==> src/rtl/multicycle_control_if.sv <==
// Control bundle between the multi-cycle sequencer and the MIPS datapath.
// master = sequencer (drives enables/selects), slave = datapath/memory side.
interface multicycle_control_if #(
  parameter int CNT_WIDTH = 32
);
  logic [5:0]           opcode;
  logic                 Zero;
  logic                 MemReady;
  logic                 PCEn;
  logic                 IorD;
  logic                 MemRead;
  logic                 MemWrite;
  logic                 IRWrite;
  logic                 RegDst;
  logic                 MemtoReg;
  logic                 RegWrite;
  logic                 ALUSrcA;
  logic [1:0]           ALUSrcB;
  logic [1:0]           ALUOp;
  logic [1:0]           PCSource;
  logic                 Retire;
  logic [CNT_WIDTH-1:0] InstrCount;
  logic                 BusError;
  logic                 Halted;
  logic [3:0]           State;

  modport master (
    input  opcode, Zero, MemReady,
    output PCEn, IorD, MemRead, MemWrite, IRWrite, RegDst, MemtoReg, RegWrite,
           ALUSrcA, ALUSrcB, ALUOp, PCSource, Retire, InstrCount, BusError,
           Halted, State
  );

  modport slave (
    output opcode, Zero, MemReady,
    input  PCEn, IorD, MemRead, MemWrite, IRWrite, RegDst, MemtoReg, RegWrite,
           ALUSrcA, ALUSrcB, ALUOp, PCSource, Retire, InstrCount, BusError,
           Halted, State
  );
endinterface

==> src/rtl/multicycle_control.sv <==
// Moore sequencer for the multi-cycle MIPS datapath: fetch/decode/execute/mem/writeback,
// stalls on MemReady, halts on illegal opcode or memory timeout, counts retired instructions.
module multicycle_control #(
  parameter int MEM_TIMEOUT = 16,
  parameter int CNT_WIDTH   = 32
) (
  input  logic                  CLK,
  input  logic                  RESET,
  multicycle_control_if.master  bus
);

  typedef enum logic [3:0] {
    FETCH    = 4'd0,
    DECODE   = 4'd1,
    MEMADR   = 4'd2,
    MEMREAD  = 4'd3,
    MEMWB    = 4'd4,
    MEMWRITE = 4'd5,
    EXECUTE  = 4'd6,
    ALUWB    = 4'd7,
    BRANCH   = 4'd8,
    JUMP     = 4'd9,
    ADDIEX   = 4'd10,
    ADDIWB   = 4'd11,
    HALT     = 4'd15
  } state_t;

  localparam int TW = (MEM_TIMEOUT > 1) ? $clog2(MEM_TIMEOUT) : 1;
  localparam logic [TW-1:0] TMO_LAST = TW'(MEM_TIMEOUT - 1);

  state_t               r_state, w_next;
  logic [TW-1:0]        r_tmo_cnt;
  logic [CNT_WIDTH-1:0] r_instr_cnt;

  logic       w_pcen, w_iord, w_memread, w_memwrite, w_irwrite, w_regdst;
  logic       w_memtoreg, w_regwrite, w_alusrca, w_retire, w_buserr, w_halted;
  logic [1:0] w_alusrcb, w_aluop, w_pcsource;
  logic       w_mem_state, w_tmo_hit;

  assign w_mem_state = (r_state == FETCH) || (r_state == MEMREAD) || (r_state == MEMWRITE);
  assign w_tmo_hit   = (MEM_TIMEOUT != 0) && w_mem_state && !bus.MemReady &&
                       (r_tmo_cnt == TMO_LAST);

  always_ff @(posedge CLK) begin
    if (RESET) begin
      r_state     <= FETCH;
      r_tmo_cnt   <= '0;
      r_instr_cnt <= '0;
    end else begin
      r_state <= w_next;
      if (w_mem_state && !bus.MemReady && !w_tmo_hit)
        r_tmo_cnt <= r_tmo_cnt + 1'b1;
      else
        r_tmo_cnt <= '0;
      if (w_retire)
        r_instr_cnt <= r_instr_cnt + 1'b1;
    end
  end

  always_comb begin
    w_next     = r_state;
    w_pcen     = 1'b0;
    w_iord     = 1'b0;
    w_memread  = 1'b0;
    w_memwrite = 1'b0;
    w_irwrite  = 1'b0;
    w_regdst   = 1'b0;
    w_memtoreg = 1'b0;
    w_regwrite = 1'b0;
    w_alusrca  = 1'b0;
    w_alusrcb  = 2'b00;
    w_aluop    = 2'b00;
    w_pcsource = 2'b00;
    w_retire   = 1'b0;
    w_buserr   = 1'b0;
    w_halted   = 1'b0;
    case (r_state)
      FETCH: begin
        w_memread = 1'b1;
        w_alusrcb = 2'b01;
        w_irwrite = bus.MemReady;
        w_pcen    = bus.MemReady;
        if (bus.MemReady) w_next = DECODE;
      end
      DECODE: begin
        w_alusrcb = 2'b11;
        case (bus.opcode)
          6'd0:         w_next = EXECUTE;
          6'd35, 6'd43: w_next = MEMADR;
          6'd4, 6'd5:   w_next = BRANCH;
          6'd2:         w_next = JUMP;
          6'd8:         w_next = ADDIEX;
          default:      w_next = HALT;
        endcase
      end
      MEMADR: begin
        w_alusrca = 1'b1;
        w_alusrcb = 2'b10;
        w_next    = (bus.opcode == 6'd43) ? MEMWRITE : MEMREAD;
      end
      MEMREAD: begin
        w_memread = 1'b1;
        w_iord    = 1'b1;
        if (bus.MemReady) w_next = MEMWB;
      end
      MEMWB: begin
        w_memtoreg = 1'b1;
        w_regwrite = 1'b1;
        w_retire   = 1'b1;
        w_next     = FETCH;
      end
      MEMWRITE: begin
        w_memwrite = 1'b1;
        w_iord     = 1'b1;
        w_retire   = bus.MemReady;
        if (bus.MemReady) w_next = FETCH;
      end
      EXECUTE: begin
        w_alusrca = 1'b1;
        w_aluop   = 2'b10;
        w_next    = ALUWB;
      end
      ALUWB: begin
        w_regdst   = 1'b1;
        w_regwrite = 1'b1;
        w_retire   = 1'b1;
        w_next     = FETCH;
      end
      BRANCH: begin
        // bne (5) takes the branch on a nonzero difference, beq on zero
        w_alusrca  = 1'b1;
        w_aluop    = 2'b01;
        w_pcsource = 2'b01;
        w_retire   = 1'b1;
        w_pcen     = (bus.opcode == 6'd5) ? !bus.Zero : bus.Zero;
        w_next     = FETCH;
      end
      JUMP: begin
        w_pcsource = 2'b10;
        w_pcen     = 1'b1;
        w_retire   = 1'b1;
        w_next     = FETCH;
      end
      ADDIEX: begin
        w_alusrca = 1'b1;
        w_alusrcb = 2'b10;
        w_next    = ADDIWB;
      end
      ADDIWB: begin
        w_regwrite = 1'b1;
        w_retire   = 1'b1;
        w_next     = FETCH;
      end
      HALT: begin
        w_halted = 1'b1;
      end
      default: w_next = HALT;
    endcase
    // Timeout overrides the stall; a completing access in the same cycle never reaches here
    if (w_tmo_hit) begin
      w_buserr = 1'b1;
      w_next   = HALT;
    end
  end

  assign bus.PCEn       = !RESET && w_pcen;
  assign bus.IorD       = !RESET && w_iord;
  assign bus.MemRead    = !RESET && w_memread;
  assign bus.MemWrite   = !RESET && w_memwrite;
  assign bus.IRWrite    = !RESET && w_irwrite;
  assign bus.RegDst     = !RESET && w_regdst;
  assign bus.MemtoReg   = !RESET && w_memtoreg;
  assign bus.RegWrite   = !RESET && w_regwrite;
  assign bus.ALUSrcA    = !RESET && w_alusrca;
  assign bus.ALUSrcB    = RESET ? 2'b00 : w_alusrcb;
  assign bus.ALUOp      = RESET ? 2'b00 : w_aluop;
  assign bus.PCSource   = RESET ? 2'b00 : w_pcsource;
  assign bus.Retire     = !RESET && w_retire;
  assign bus.BusError   = !RESET && w_buserr;
  assign bus.Halted     = !RESET && w_halted;
  assign bus.InstrCount = RESET ? '0 : r_instr_cnt;
  assign bus.State      = RESET ? 4'd0 : 4'(r_state);

endmodule

==> src/flat_wrapper.sv <==
// flat-port wrapper written by rule: the top's interface ports become plain ports
module multicycle_control_flat 
#(
  parameter int MEM_TIMEOUT = 16,
  parameter int CNT_WIDTH   = 32
)
  (CLK, RESET, bus_opcode, bus_Zero, bus_MemReady, bus_PCEn, bus_IorD, bus_MemRead, bus_MemWrite, bus_IRWrite, bus_RegDst, bus_MemtoReg, bus_RegWrite, bus_ALUSrcA, bus_ALUSrcB, bus_ALUOp, bus_PCSource, bus_Retire, bus_InstrCount, bus_BusError, bus_Halted, bus_State);
  multicycle_control_if #(.CNT_WIDTH(CNT_WIDTH)) bus_i ();
  input  logic CLK;
  input  logic RESET;
  input wire logic [$bits(bus_i.opcode)-1:0] bus_opcode;
  input wire logic [$bits(bus_i.Zero)-1:0] bus_Zero;
  input wire logic [$bits(bus_i.MemReady)-1:0] bus_MemReady;
  output wire logic [$bits(bus_i.PCEn)-1:0] bus_PCEn;
  output wire logic [$bits(bus_i.IorD)-1:0] bus_IorD;
  output wire logic [$bits(bus_i.MemRead)-1:0] bus_MemRead;
  output wire logic [$bits(bus_i.MemWrite)-1:0] bus_MemWrite;
  output wire logic [$bits(bus_i.IRWrite)-1:0] bus_IRWrite;
  output wire logic [$bits(bus_i.RegDst)-1:0] bus_RegDst;
  output wire logic [$bits(bus_i.MemtoReg)-1:0] bus_MemtoReg;
  output wire logic [$bits(bus_i.RegWrite)-1:0] bus_RegWrite;
  output wire logic [$bits(bus_i.ALUSrcA)-1:0] bus_ALUSrcA;
  output wire logic [$bits(bus_i.ALUSrcB)-1:0] bus_ALUSrcB;
  output wire logic [$bits(bus_i.ALUOp)-1:0] bus_ALUOp;
  output wire logic [$bits(bus_i.PCSource)-1:0] bus_PCSource;
  output wire logic [$bits(bus_i.Retire)-1:0] bus_Retire;
  output wire logic [$bits(bus_i.InstrCount)-1:0] bus_InstrCount;
  output wire logic [$bits(bus_i.BusError)-1:0] bus_BusError;
  output wire logic [$bits(bus_i.Halted)-1:0] bus_Halted;
  output wire logic [$bits(bus_i.State)-1:0] bus_State;
  assign bus_i.opcode = bus_opcode;
  assign bus_i.Zero = bus_Zero;
  assign bus_i.MemReady = bus_MemReady;
  assign bus_PCEn = bus_i.PCEn;
  assign bus_IorD = bus_i.IorD;
  assign bus_MemRead = bus_i.MemRead;
  assign bus_MemWrite = bus_i.MemWrite;
  assign bus_IRWrite = bus_i.IRWrite;
  assign bus_RegDst = bus_i.RegDst;
  assign bus_MemtoReg = bus_i.MemtoReg;
  assign bus_RegWrite = bus_i.RegWrite;
  assign bus_ALUSrcA = bus_i.ALUSrcA;
  assign bus_ALUSrcB = bus_i.ALUSrcB;
  assign bus_ALUOp = bus_i.ALUOp;
  assign bus_PCSource = bus_i.PCSource;
  assign bus_Retire = bus_i.Retire;
  assign bus_InstrCount = bus_i.InstrCount;
  assign bus_BusError = bus_i.BusError;
  assign bus_Halted = bus_i.Halted;
  assign bus_State = bus_i.State;
  multicycle_control #(.MEM_TIMEOUT(MEM_TIMEOUT), .CNT_WIDTH(CNT_WIDTH)) u_core (.CLK(CLK), .RESET(RESET), .bus(bus_i));
endmodule
==> config.mk <==
export PLATFORM = ihp-sg13g2
export DESIGN_NAME = multicycle_control_flat
export DESIGN_NICKNAME = d
export VERILOG_FILES = /design/src/rtl/multicycle_control_if.sv /design/src/rtl/multicycle_control.sv /design/src/flat_wrapper.sv
export SDC_FILE = /design/constraint.sdc
export NUM_CORES = 1
export LEC_CHECK = 0
export BUFFER_PORTS_ARGS = -buffer_cell sg13g2_buf_2
export CORE_MARGIN = 24
export CORE_UTILIZATION = 50
export DETAILED_ROUTE_END_ITERATION = 8
export PLACE_DENSITY = 0.74
export SYNTH_ARGS = -nofsm -noshare
export SYNTH_HDL_FRONTEND = slang
export SYNTH_SLANG_ARGS = --single-unit
==> constraint.sdc <==
create_clock -name CLK -period 3.44 [get_ports CLK]
set_clock_uncertainty 0.1 [all_clocks]
set_input_delay 0.344 -clock CLK [delete_from_list [all_inputs] [get_ports CLK]]
set_output_delay 0.344 -clock CLK [all_outputs]
set_load 0.005 [all_outputs]
After elaboration in Yosys (flattened, before gate mapping)
Cells that the tools add are included.
- register bits after elaboration: 40
- bits of input ports: 10
- $add $sub $neg: 2
- equality and inequality tests: 23
- muxes and demuxes: 28
- bitwise gates (word level): 1
- reduce and logical (&&, ||, !) cells: 33
- operators with widths (operator ; count):
    4-bit one-hot mux with 9 select lines ; 1
    32-bit by 1-bit adder with 32-bit output (second input constant) ; 1
    32-bit two-way mux ; 1
    4-bit == test (second input constant) ; 6
    4-bit two-way mux ; 5
    4-bit one-hot mux with 5 select lines ; 1
    4-bit by 3-bit == test with 1-bit output (second input constant) ; 4
    1-bit logical AND ; 15
    6-bit by 3-bit == test with 1-bit output (second input constant) ; 2
    6-bit == test (second input constant) ; 2
    2-bit OR reduction ; 6
    1-bit two-way mux ; 11
    3-bit by 2-bit != test with 1-bit output (second input constant) ; 3
    4-bit by 2-bit == test with 1-bit output (second input constant) ; 2
    2-bit one-hot mux with 2 select lines ; 2
    6-bit by 2-bit == test with 1-bit output (second input constant) ; 1
    6-bit by 4-bit == test with 1-bit output (second input constant) ; 1
    6-bit logical NOT ; 1
    2-bit two-way mux ; 3
    2-bit one-hot mux with 3 select lines ; 1
    5-bit OR reduction ; 1
    4-bit by 1-bit adder with 4-bit output (second input constant) ; 1
    4-bit by 1-bit == test with 1-bit output (second input constant) ; 1
    1-bit logical NOT ; 4
    10 further kinds ; 11

Longest topological paths before layout
- depth in word-level cells: 9
- depth in mapped cells: 8
- mapped depth without buffers: 5

Least setup slack after synthesis
Ideal clock, no wire load.
- path type: reg2out
- start point: register u_core.r_state[3]
- end point: output bus_BusError
- arrival time: 0.920 ns
- data required time: 2.996 ns
- path slack: 2.076 ns
- cell stages (with the launch flop): 7
- cell sequence: dfrbpq_1 or2_1 buf_1 or4_1 o21ai_1 nand2b_1 nor2_1
- cells in the longest elaborated chain, start to end: 7
- elaborated cells between the ends (all ways): 9
- ends and longest elaborated chain (item ; line ; RTL):
    start, declared ; multicycle_control.sv:31 ; state_t r_state, w_next;
    start signal, assigned ; multicycle_control.sv:50 ; r_state <= w_next;
    4-bit by 2-bit == test with 1-bit output / 4-bit logical NOT (equally long branches) ; multicycle_control.sv:40 ; assign w_mem_state = (r_state == FETCH) || (r_state == MEMREAD) || (r_state == MEMWRITE);
    1-bit logical OR ; multicycle_control.sv:40 ;
    1-bit logical OR (*) ; multicycle_control.sv:40 ;
    1-bit logical AND (*) (2 in a row) ; multicycle_control.sv:41 ; assign w_tmo_hit = (MEM_TIMEOUT != 0) && w_mem_state && !bus.MemReady &&
    1-bit two-way mux (*) ; multicycle_control.sv:160 ; if (w_tmo_hit) begin
    1-bit logical AND (*) ; multicycle_control.sv:179 ; assign bus.BusError = !RESET && w_buserr;
    end, declared ; flat_wrapper.sv:28 ; output wire logic [$bits(bus_i.BusError)-1:0] bus_BusError;
Mark *: on every way between the ends. The rest lies on a longest branch, timed or not.

Worst setup path in the final report
Same ends and word-level chain as after synthesis.

==> results.toml <==
[outcome]
outcome = "finished clean"

[placed_design]
numPortBuffers = 63
hpwlAfterDp_mm = 8.49
dp_slack_ps = 1660
place_congestion = 0.510
post_dp_cell_area_um2 = 5780

[worst_setup_path]
cp-start-kind = "flop"
end_kind = "output pin"
crit_fanout = 7
r2r-start = "u_core.r_state[3]"
cp_slowest_stage_delay_ps = 250
r2r_slack_ps = 1630
reg2reg_depth = 9
critPathKind = "flop to output pin"
worstPathCellList = "or2_1 > or4_1 > o21ai_1 > nand2b_1 > nor2_1 > buf_2"
timing.rr.end = "u_core.r_instr_cnt[24]"
crit_arrival_ps = 1400
crit_slowest_cell = "or4_1"
crit_required_ps = 3000

[die]
die-area_um2 = 21600
tap_cells = 0
die_h_um = 147
io-pin-count = 64
core_um2 = 9340
die_x_um = 147
initial_core_util = 0.524
rows = 25

[logic_synthesis]
synth.ff_latch_count = 40
synth_most_common_cell = "nor2_1"
synth_comb_area_leader = "simple AND/OR/NAND/NOR gates"
syn_inst = 349
yosysWarnings = 1
synth_flop_cell = "dfrbpq_1"
muxShareOfSynthArea = 0.0148
synth_compound_area_frac = 0.124
synth_common_cells = "nor2_1, dfrbpq_1, nor2b_1, o21ai_1, a21oi_1"
yosys.area_share.simple = 0.367
avgSynthCellArea_um2 = 14.0
synth_top_area_frac = 0.400
synth_area_um2 = 4900
synth_xor_area_frac = 0.0444
synth_seq_area_share = 0.400
yosys-top-cells-area = "dfrbpq_1, nor2_1, nor2b_1"
synth_top_area_cell = "dfrbpq_1"
ys_types = 31

[finish]
fin_nets = 476
drive_gt1_frac = 0.162
area_growth_pct = 20.5
final_cell_area_um2 = 5910
n_fill_cell = 541
diodes = 0

[min_path]
hold_class = "flop to flop"
hold_end = "u_core.r_instr_cnt[31]"
hold_start = "u_core.r_instr_cnt[31]"
holdPathStages = 2

[cts]
cts_setup_buffers = 0
cts_tree = "built"
clock_sinks = 40
htreeDepth = 3
cts_resized = 0
root_buffer = "buf_4"
numCtsBuffers = 9
cts.hold.buffers_added = 0
path_clk_slew_ps = 40
cts_buffer_depth = 2
clk-insertion-delay-late_ps = 230

[sta]
worst_hold_slack_ps = 219
rsz0062_at_grt = "false"
slew-limit-headroom = 0.846
worst_pin_slew_ps = 386
slew_violations = 0
finalSetupTns_ps = 0
min_period_over_period = 0.536
layout_min_cycle_time_ps = 1840
hold_viol_final = 0
drv_fanout = 0
setup_viol = 0
fmaxAchievable_mhz = 542
setup_ws_ps = 1600

[global_routing]
grt_pass1_vias = 2653
grt.overflow.total = 0
grt_max_degree = 9
grt_pass1_wl_mm = 16.6
antenna_found_initial = 0
grt_usage = 0.0671

[power]
switching_share = 0.271
seqPwrFrac = 0.561
p_int_mw = 0.895
leakage_nw = 231
comb_power_share = 0.274
p_switching_mw = 0.333
power.density_nw_per_um2 = 208
pwr-share-clk = 0.165
total_power_mw = 1.23
ir_worst_vdd_uv = 2170

[detailed_routing]
wl_per_cell_um = 22.5
drc_errors = 0
drt-initial-drc-count = 304
routed_via_density = 5.77
wirelength_mm = 10.5
ant_nets = 0
vias = 2676
drt_first_pass_iters = 4

[flow_run]
maxCapViolations = 0
==> cell type report <==
| class | instances | area (um^2) | share of cell area |
|---|---|---|---|
| clock buffers | 9 | 131 | 0.0221 |
| inverters | 13 | 70.8 | 0.0120 |
| multi-input cells | 273 | 2700 | 0.456 |
| flip-flops and latches | 40 | 1960 | 0.332 |
| tie cells | 40 | 290 | 0.0491 |
| repair buffers | 89 | 760 | 0.129 |
==> worst max path at each step <==
stage                       from                     end  slack [ps]  depth (start not counted)
3_3_place_gp   u_core.r_state[3]  u_core.r_instr_cnt[31]        1710                          9
5_1_grt        u_core.r_state[3]  u_core.r_instr_cnt[24]        1450                          9
2_1_floorplan  u_core.r_state[3]            bus_BusError        2080                          6
3_5_place_dp   u_core.r_state[3]  u_core.r_instr_cnt[24]        1660                          9
6_report       u_core.r_state[3]            bus_BusError        1600                          6
4_1_cts        u_core.r_state[3]            bus_BusError        1590                          6
==> through the flow <==
| step | util | std cells |
|---|---|---|
| 2_1_floorplan | - | 388 |
| 3_3_place_gp | 0.618 | 455 |
| 3_5_place_dp | 0.618 | 455 |
| 4_1_cts | 0.632 | 464 |
| 5_1_grt | 0.632 | 464 |
| 6_report | 0.632 | 464 |
==> worst max-delay path: cells and delay by family, from the launching register on <==
kind | cells | cell delay [ps]
DFF | 1 | 230
and+or+nand+nor | 4 | 740
buffers and inverters | 1 | 100
AOI/OAI and AO/OA | 1 | 110
==> per-layer routing <==
metal,track usage,wire length (um)
Metal5,0,5
Metal2,0.179,5700
Metal4,0.00254,371
Metal3,0.0971,4380
==> cell usage in the layout (no fill, tap or decap), types with 15 or more instances in the layout <==
cell      Yosys  final
nand3_1      17     17
nor3_1       15     15
dfrbpq_1     40     40
nor2b_1      32     32
nand4_1      18     18
buf_2         4     63
a21oi_1      22     22
nor2_1       41     41
buf_1        18     26
tiehi         1     40
o21ai_1      32     32
==> registers in the layout, summed over array words and instances, names as in the netlist <==
| signal | count |
|---|---|
| u_core.r_instr_cnt | 32 |
| u_core.r_state | 4 |
| u_core.r_tmo_cnt | 4 |
==> power by group through the flow <==
stage | sequential, mW | clock (mW) | combinational (mW)
CTS | 0.689 | 0.206 | 0.333
floorplan | 0.691 | 0 | 0.226
global route | 0.692 | 0.225 | 0.370
detailed placement | 0.697 | 0 | 0.330
global placement | 0.696 | 0 | 0.329
finish | 0.689 | 0.203 | 0.337
==> cells by family (layout without fill, tap and decap cells) <==
family | Yosys count | after routing
flip-flops | 40 | 40
other | 1 | 40
AND/OR/NAND/NOR | 191 | 191
multiplexers | 4 | 4
AO/OA/AOI/OAI | 63 | 63
XOR/XNOR | 15 | 15
buffers and inverters | 35 | 111
No activity file was read; power rests on OpenSTA's default activity.
